===== src/rtl/kamacore_decode_issue_if.sv =====
// Handshake bundle between fetch, the decode/issue stage, execute and writeback.
// The slave modport is the stage itself; master is the surrounding pipeline.
interface kamacore_decode_issue_if #(
    parameter int unsigned CPU_WIDTH = 32
);

    // Fetch -> decode
    logic                 in_valid;
    logic                 in_ready;
    logic [CPU_WIDTH-1:0] in_instr;

    // Decode -> execute
    logic                 out_valid;
    logic                 out_ready;
    logic [CPU_WIDTH-1:0] out_op_a;
    logic [CPU_WIDTH-1:0] out_op_b;
    logic [3:0]           out_alu_op;
    logic [4:0]           out_rd;
    logic                 out_illegal;

    // Writeback -> register file
    logic                 wb_valid;
    logic [4:0]           wb_rd;
    logic [CPU_WIDTH-1:0] wb_data;

    modport slave (
        input  in_valid,
        input  in_instr,
        output in_ready,
        output out_valid,
        input  out_ready,
        output out_op_a,
        output out_op_b,
        output out_alu_op,
        output out_rd,
        output out_illegal,
        input  wb_valid,
        input  wb_rd,
        input  wb_data
    );

    modport master (
        output in_valid,
        output in_instr,
        input  in_ready,
        input  out_valid,
        output out_ready,
        input  out_op_a,
        input  out_op_b,
        input  out_alu_op,
        input  out_rd,
        input  out_illegal,
        output wb_valid,
        output wb_rd,
        output wb_data
    );

endinterface


===== src/rtl/kamacore_decode_issue.sv =====
// Decode/issue stage for RV32I OP and OP-IMM: register read with writeback bypass,
// scoreboard hazard stall, and a single registered issue slot towards the ALU.
module kamacore_decode_issue #(
    parameter int unsigned CPU_WIDTH = 32,
    parameter int unsigned NUM_REGS  = 32
) (
    input  logic                    clk,
    input  logic                    rst_n,
    kamacore_decode_issue_if.slave  bus
);

    typedef enum logic [3:0] {
        AluAdd  = 4'd0,
        AluSub  = 4'd1,
        AluSll  = 4'd2,
        AluSlt  = 4'd3,
        AluSltu = 4'd4,
        AluXor  = 4'd5,
        AluSrl  = 4'd6,
        AluSra  = 4'd7,
        AluOr   = 4'd8,
        AluAnd  = 4'd9
    } alu_op_e;

    localparam logic [6:0] OpcOpImm  = 7'b0010011;
    localparam logic [6:0] OpcOp     = 7'b0110011;
    localparam logic [6:0] Funct7Std = 7'b0000000;
    localparam logic [6:0] Funct7Alt = 7'b0100000;

    // Architectural state
    logic [CPU_WIDTH-1:0] rf_q [NUM_REGS];
    logic [CPU_WIDTH-1:0] rf_d [NUM_REGS];
    logic [NUM_REGS-1:0]  busy_q, busy_d;

    // Issue slot
    logic                 out_valid_q, out_valid_d;
    logic [CPU_WIDTH-1:0] op_a_q, op_a_d;
    logic [CPU_WIDTH-1:0] op_b_q, op_b_d;
    alu_op_e              alu_op_q, alu_op_d;
    logic [4:0]           rd_q, rd_d;
    logic                 illegal_q, illegal_d;

    // Instruction fields
    logic [6:0] opcode;
    logic [4:0] dec_rd;
    logic [2:0] funct3;
    logic [4:0] rs1;
    logic [4:0] rs2;
    logic [6:0] funct7;

    assign opcode = bus.in_instr[6:0];
    assign dec_rd = bus.in_instr[11:7];
    assign funct3 = bus.in_instr[14:12];
    assign rs1    = bus.in_instr[19:15];
    assign rs2    = bus.in_instr[24:20];
    assign funct7 = bus.in_instr[31:25];

    logic    dec_legal;
    logic    dec_is_op;
    logic    dec_shift;
    alu_op_e dec_alu;

    always_comb begin
        dec_legal = 1'b0;
        dec_is_op = 1'b0;
        dec_shift = 1'b0;
        dec_alu   = AluAdd;
        case (opcode)
            OpcOpImm: begin
                case (funct3)
                    3'b000: begin dec_legal = 1'b1; dec_alu = AluAdd;  end
                    3'b010: begin dec_legal = 1'b1; dec_alu = AluSlt;  end
                    3'b011: begin dec_legal = 1'b1; dec_alu = AluSltu; end
                    3'b100: begin dec_legal = 1'b1; dec_alu = AluXor;  end
                    3'b110: begin dec_legal = 1'b1; dec_alu = AluOr;   end
                    3'b111: begin dec_legal = 1'b1; dec_alu = AluAnd;  end
                    3'b001: begin
                        dec_shift = 1'b1;
                        if (funct7 == Funct7Std) begin
                            dec_legal = 1'b1;
                            dec_alu   = AluSll;
                        end
                    end
                    3'b101: begin
                        dec_shift = 1'b1;
                        if (funct7 == Funct7Std) begin
                            dec_legal = 1'b1;
                            dec_alu   = AluSrl;
                        end else if (funct7 == Funct7Alt) begin
                            dec_legal = 1'b1;
                            dec_alu   = AluSra;
                        end
                    end
                    default: ;
                endcase
            end
            OpcOp: begin
                dec_is_op = 1'b1;
                if (funct7 == Funct7Std) begin
                    dec_legal = 1'b1;
                    case (funct3)
                        3'b000:  dec_alu = AluAdd;
                        3'b001:  dec_alu = AluSll;
                        3'b010:  dec_alu = AluSlt;
                        3'b011:  dec_alu = AluSltu;
                        3'b100:  dec_alu = AluXor;
                        3'b101:  dec_alu = AluSrl;
                        3'b110:  dec_alu = AluOr;
                        default: dec_alu = AluAnd;
                    endcase
                end else if (funct7 == Funct7Alt) begin
                    if (funct3 == 3'b000) begin
                        dec_legal = 1'b1;
                        dec_alu   = AluSub;
                    end else if (funct3 == 3'b101) begin
                        dec_legal = 1'b1;
                        dec_alu   = AluSra;
                    end
                end
            end
            default: ;
        endcase
    end

    // Register read with same-cycle writeback bypass
    logic                 wb_hit_rs1, wb_hit_rs2;
    logic [CPU_WIDTH-1:0] rs1_val, rs2_val;
    logic [CPU_WIDTH-1:0] imm_i, shamt;
    logic [CPU_WIDTH-1:0] op_b_dec;

    assign wb_hit_rs1 = bus.wb_valid && (bus.wb_rd == rs1);
    assign wb_hit_rs2 = bus.wb_valid && (bus.wb_rd == rs2);

    always_comb begin
        if (rs1 == 5'd0) begin
            rs1_val = '0;
        end else if (wb_hit_rs1) begin
            rs1_val = bus.wb_data;
        end else begin
            rs1_val = rf_q[rs1];
        end
        if (rs2 == 5'd0) begin
            rs2_val = '0;
        end else if (wb_hit_rs2) begin
            rs2_val = bus.wb_data;
        end else begin
            rs2_val = rf_q[rs2];
        end
    end

    assign imm_i = {{(CPU_WIDTH-12){bus.in_instr[31]}}, bus.in_instr[31:20]};
    assign shamt = {{(CPU_WIDTH-5){1'b0}}, bus.in_instr[24:20]};

    always_comb begin
        if (dec_is_op) begin
            op_b_dec = rs2_val;
        end else if (dec_shift) begin
            op_b_dec = shamt;
        end else begin
            op_b_dec = imm_i;
        end
    end

    // A pending destination retiring this very cycle no longer blocks its readers.
    logic rs1_busy, rs2_busy, hazard, in_ready, accept;

    assign rs1_busy = busy_q[rs1] && !wb_hit_rs1;
    assign rs2_busy = busy_q[rs2] && !wb_hit_rs2;
    assign hazard   = dec_legal && (rs1_busy || (dec_is_op && rs2_busy));
    assign in_ready = rst_n && (!out_valid_q || bus.out_ready) && !hazard;
    assign accept   = bus.in_valid && in_ready;

    always_comb begin
        out_valid_d = out_valid_q;
        op_a_d      = op_a_q;
        op_b_d      = op_b_q;
        alu_op_d    = alu_op_q;
        rd_d        = rd_q;
        illegal_d   = illegal_q;
        if (accept) begin
            out_valid_d = 1'b1;
            if (dec_legal) begin
                op_a_d    = rs1_val;
                op_b_d    = op_b_dec;
                alu_op_d  = dec_alu;
                rd_d      = dec_rd;
                illegal_d = 1'b0;
            end else begin
                op_a_d    = '0;
                op_b_d    = '0;
                alu_op_d  = AluAdd;
                rd_d      = 5'd0;
                illegal_d = 1'b1;
            end
        end else if (bus.out_ready && out_valid_q) begin
            out_valid_d = 1'b0;
        end
    end

    // Set is applied after clear so a same-index issue wins over a retiring writeback.
    always_comb begin
        rf_d   = rf_q;
        busy_d = busy_q;
        if (bus.wb_valid && (bus.wb_rd != 5'd0)) begin
            rf_d[bus.wb_rd]   = bus.wb_data;
            busy_d[bus.wb_rd] = 1'b0;
        end
        if (accept && dec_legal && (dec_rd != 5'd0)) begin
            busy_d[dec_rd] = 1'b1;
        end
    end

    always_ff @(posedge clk) begin
        if (!rst_n) begin
            out_valid_q <= 1'b0;
            op_a_q      <= '0;
            op_b_q      <= '0;
            alu_op_q    <= AluAdd;
            rd_q        <= 5'd0;
            illegal_q   <= 1'b0;
            busy_q      <= '0;
            for (int unsigned i = 0; i < NUM_REGS; i++) begin
                rf_q[i] <= '0;
            end
        end else begin
            out_valid_q <= out_valid_d;
            op_a_q      <= op_a_d;
            op_b_q      <= op_b_d;
            alu_op_q    <= alu_op_d;
            rd_q        <= rd_d;
            illegal_q   <= illegal_d;
            busy_q      <= busy_d;
            rf_q        <= rf_d;
        end
    end

    assign bus.in_ready    = in_ready;
    assign bus.out_valid   = out_valid_q;
    assign bus.out_op_a    = op_a_q;
    assign bus.out_op_b    = op_b_q;
    assign bus.out_alu_op  = alu_op_q;
    assign bus.out_rd      = rd_q;
    assign bus.out_illegal = illegal_q;

endmodule


===== src/flat_wrapper.sv =====
// flat-port wrapper written by rule: the top's interface ports become plain ports
module kamacore_decode_issue_flat 
#(
    parameter int unsigned CPU_WIDTH = 32,
    parameter int unsigned NUM_REGS  = 32
)
  (clk, rst_n, bus_in_valid, bus_in_instr, bus_in_ready, bus_out_valid, bus_out_ready, bus_out_op_a, bus_out_op_b, bus_out_alu_op, bus_out_rd, bus_out_illegal, bus_wb_valid, bus_wb_rd, bus_wb_data);
  kamacore_decode_issue_if #(.CPU_WIDTH(CPU_WIDTH)) bus_i ();
  input  logic clk;
  input  logic rst_n;
  input wire logic [$bits(bus_i.in_valid)-1:0] bus_in_valid;
  input wire logic [$bits(bus_i.in_instr)-1:0] bus_in_instr;
  output wire logic [$bits(bus_i.in_ready)-1:0] bus_in_ready;
  output wire logic [$bits(bus_i.out_valid)-1:0] bus_out_valid;
  input wire logic [$bits(bus_i.out_ready)-1:0] bus_out_ready;
  output wire logic [$bits(bus_i.out_op_a)-1:0] bus_out_op_a;
  output wire logic [$bits(bus_i.out_op_b)-1:0] bus_out_op_b;
  output wire logic [$bits(bus_i.out_alu_op)-1:0] bus_out_alu_op;
  output wire logic [$bits(bus_i.out_rd)-1:0] bus_out_rd;
  output wire logic [$bits(bus_i.out_illegal)-1:0] bus_out_illegal;
  input wire logic [$bits(bus_i.wb_valid)-1:0] bus_wb_valid;
  input wire logic [$bits(bus_i.wb_rd)-1:0] bus_wb_rd;
  input wire logic [$bits(bus_i.wb_data)-1:0] bus_wb_data;
  assign bus_i.in_valid = bus_in_valid;
  assign bus_i.in_instr = bus_in_instr;
  assign bus_in_ready = bus_i.in_ready;
  assign bus_out_valid = bus_i.out_valid;
  assign bus_i.out_ready = bus_out_ready;
  assign bus_out_op_a = bus_i.out_op_a;
  assign bus_out_op_b = bus_i.out_op_b;
  assign bus_out_alu_op = bus_i.out_alu_op;
  assign bus_out_rd = bus_i.out_rd;
  assign bus_out_illegal = bus_i.out_illegal;
  assign bus_i.wb_valid = bus_wb_valid;
  assign bus_i.wb_rd = bus_wb_rd;
  assign bus_i.wb_data = bus_wb_data;
  kamacore_decode_issue #(.CPU_WIDTH(CPU_WIDTH), .NUM_REGS(NUM_REGS)) u_core (.clk(clk), .rst_n(rst_n), .bus(bus_i));
endmodule

===== config.mk =====
export PLATFORM = asap7
export DESIGN_NAME = kamacore_decode_issue_flat
export DESIGN_NICKNAME = d
export VERILOG_FILES = /design/src/rtl/kamacore_decode_issue_if.sv /design/src/rtl/kamacore_decode_issue.sv /design/src/flat_wrapper.sv
export SDC_FILE = /design/constraint.sdc
export NUM_CORES = 2
export LEC_CHECK = 0
export ABC_AREA = 1
export ABC_CLOCK_PERIOD_IN_PS = 290
export BUFFER_PORTS_ARGS = -buffer_cell BUFx2_ASAP7_75t_R
export CAP_MARGIN = 15
export CELL_PAD_IN_SITES_DETAIL_PLACEMENT = 0
export CELL_PAD_IN_SITES_GLOBAL_PLACEMENT = 1
export CORE_MARGIN = 1.5
export CORE_UTILIZATION = 51
export CORNER = BC
export DETAILED_ROUTE_END_ITERATION = 8
export GPL_ROUTABILITY_DRIVEN = 0
export PLACE_DENSITY = 0.89
export RECOVER_POWER = 50
export SYNTH_ARGS = -nofsm -noshare
export SYNTH_HDL_FRONTEND = slang
export SYNTH_SLANG_ARGS = --single-unit

===== constraint.sdc =====
# times in ps, capacitances in fF
create_clock -name clk -period 290 [get_ports clk]
set_clock_uncertainty 15 [all_clocks]
set_input_delay 14.5 -clock clk [delete_from_list [all_inputs] [get_ports clk]]
set_output_delay 14.5 -clock clk [all_outputs]
set_load 5 [all_outputs]

==> results.ini <==
[global_route]
grtUsagem4 = 0.0849
grtUsageTotal = 0.175
grt-busiest-layer = M2
grt_max_degree = 111
grt_pass1_vias = 69900
grt-ovfl-total = 0
grtUsagem3 = 0.343
m2_usage = 0.378
grt_pass1_wl_um = 46000

[timing]
whs_ps = 5.79
rsz0062_at_grt = true
fin_crit_ps = 288
tightest_slew_ps = 233
period_share = 0.992
drv_slew = 0
max-slew-margin-rel = 0.273
setup_viol_count_final = 0
clock.fmax_mhz = 3470
worst_slack_ps = 2.21
hold_violations = 0

[finish]
seq_area_um2 = 320
multi_input_area_um2 = 561
fillers = 8935
syn2layout_area_growth_pct = 8.89
drive_above_1_share = 0.333
diodes = 0
nets = 8219

[worst_setup_path]
cp.arrival_ps = 258
r2r_cells = 16
r2r-start = u_core.busy_q[23]$_SDFF_PN0_
crit_required_ps = 261
worstSetupPathType = register to output pin
rrSetupSlack_ps = 3
cp-end-kind = output pin
r2r_end = u_core.bus.out_op_b[24]$_SDFFE_PN0P_
crit_fanout = 3
start_kind = register

[floorplan]
row_count = 160
core-area_um2 = 1880
die_w_um = 46.4
die_h_um = 46.4
die-area_um2 = 2160
ios = 150
start_util = 0.513

[yosys]
synthTopCellsByArea = DFFHQNx1 33%, NAND2x1 12%, OA211x2 12%
synth_xor_area_frac = 0.00167
ys_ff_latch = 1098
synthDistinctLibCells = 36
syn-num-nets = 7903
async_reset_ff_frac = 0
synth-compound-area-share = 0.396
yosys.area_share.simple = 0.185
synth_most_common_cell = NAND2x1
syn_area_um2 = 963
yosysTopAreaCellShare = 0.333
avgSynthCellArea_um2 = 0.123
synth_cells = 7829
synth_top_area_cell = DFFHQNx1
yosysSeqAreaShare = 0.333
synth_fa_ha_area_frac = 0
ys_top_cells_by_count = 1,348 x NAND2x1, 1,098 x DFFHQNx1, 993 x OA211x2, 969 x AO21x1, 816 x BUFx2
synth_comb_area_leader = compound AO/OA/AOI/OAI gates
yosysWarnings = 1
synth-main-ff-cell = DFFHQNx1

[cts]
cts-root-buf = BUFx16f
cts_sinks = 1098
cts_max_level = 2
path_clk_slew_ps = 15
cts_tree = done
cts_buffers = 57
clk_path_buf_depth = 3
clk_latency_ps = 83

[min_path]
min_to = u_core.bus.out_op_a[15]$_SDFFE_PN0P_
hp-class = input pin to register
worstHoldPathCells = 7
hp-start = bus_wb_data[15]

[placement]
port_buffers = 149
pre_cts_slack_ps = -12.4
hpwl_um = 21500

[flow_run]
maxCapViolations = 0

[route]
drc = 0
m2_length_um = 9480
m4_length_um = 6520
drtIter0Drc = 2200
dr.pass1.iters = 6
dr_wl_m3_um = 15200
viasPerCell = 9.59
post_drt_wl_per_cell_um = 3.84
antenna_left = 0
num_vias = 82400
routed_wl_um = 33000

[power]
peakVddDrop_mv = 12.7
power_density_nw_per_um2 = 12800
p_leak_nw = 683

[outcome]
status = completed

[worst max-delay path by stage]
| stage | startpoint | endpoint | slack, ps | depth (start not counted) |
|---|---|---|---|---|
| after detailed placement | bus_in_instr[15] | u_core.bus.out_op_a[9]$_SDFFE_PN0P_ | -12 | 17 |
| after global routing | u_core.busy_q[23]$_SDFF_PN0_ | bus_in_ready | -9 | 10 |
| after CTS | u_core.busy_q[23]$_SDFF_PN0_ | bus_in_ready | -12 | 10 |
| final | u_core.busy_q[10]$_SDFF_PN0_ | bus_in_ready | 2 | 9 |
| after floorplan | bus_in_instr[22] | u_core.bus.out_alu_op[0]$_SDFFE_PN0P_ | 29 | 13 |
| after global placement | bus_in_instr[15] | u_core.bus.out_alu_op[2]$_SDFFE_PN0P_ | -9 | 17 |
[timing repair]
action / CTS / global route
setup endpoints to repair: 1 / 23
cloned: 0 / 1
resized for setup: 4 / 24
pin swaps: 8 / 10
setup buffers: 2 / 8
endpoints found under the hold margin: 1098 / 0
hold buffers: 368 / 0
[metrics by stage]
step	std cells	TNS, ps	utilization	cell area, µm²	total power [W]
CTS	8590	-15.5	0.561	1050	0.0134
detailed placement	8113	-337	0.529	993	0.00806
finish	8595	0	0.559	1050	0.0135
global placement	8113	-218	0.529	993	0.00805
global route	8595	-56.3	0.559	1050	0.0136
floorplan	7829	0	-	963	0.00759
[per-layer routing]
| layer | vias to the layer above | part of all wire |
|---|---|---|
| M7 | - | 0.00030 |
| M3 | 9002 | 0.46 |
| M1 | 27900 | - |
| M4 | 1103 | 0.20 |
| M6 | 12 | 0.0024 |
| M2 | 44300 | 0.29 |
| M5 | 77 | 0.050 |
[report_power, final]
group / internal [W] / total, W / switching, W
Combinational: 0.000828 / 0.00211 / 0.00128
Clock: 0.00323 / 0.00545 / 0.00222
Sequential: 0.00582 / 0.00590 / 0.0000839
[state kept, by name (all words and copies together), names as in the netlist]
name / flops
u_core.rf_q: 992
u_core.bus.out_op_a: 32
u_core.bus.out_op_b: 32
u_core.busy_q: 31
u_core.bus.out_rd: 5
u_core.bus.out_alu_op: 4
u_core.bus.out_illegal: 1
u_core.bus.out_valid: 1
[cells in the final DEF, fill, tap and decap left out, drive strengths merged, types with 10 or more instances in the layout]
master and n:
NAND2 1350, BUF 1208, DFFHQN 1098, OA211 993, AO21 969, AOI21 448
INV 430, NOR2 390, OAI21 369, OA21 364, AND3 137, AOI22 124
AO22 43, AND2 41, AO221 40, NAND3 40, AO32 28, AOI211 23
AO211 23, OR3 14, AOI221 14, OA22 13, OR2 11, XNOR2 10
[critical path: stages, from the launching register on]
cell	delay, ps
DFFHQNx1	48
NOR2x1	14
OAI21x1	13
AOI21x1	10
OAI21x1	14
AOI21x1	11
NAND2x1	15
NAND2x1	10
AOI21x1	17
BUFx3	21
[logic make-up after synthesis]
group,count (synthesis)
compound gates,3458
xor+xnor,10
buf+inv,1273
flops,1098
simple gates,1990
[final cells by class]
cell class / count / share of cell area
sequential: 1098 / 0.305
clock inverter: 21 / 0.00181
clock buffer: 87 / 0.0294
tap: 401 / 0.0112
inverter: 409 / 0.0176
multi-input combinational: 5458 / 0.536
timing repair buffer: 1121 / 0.0990
Power figures use the tool's default switching activity.
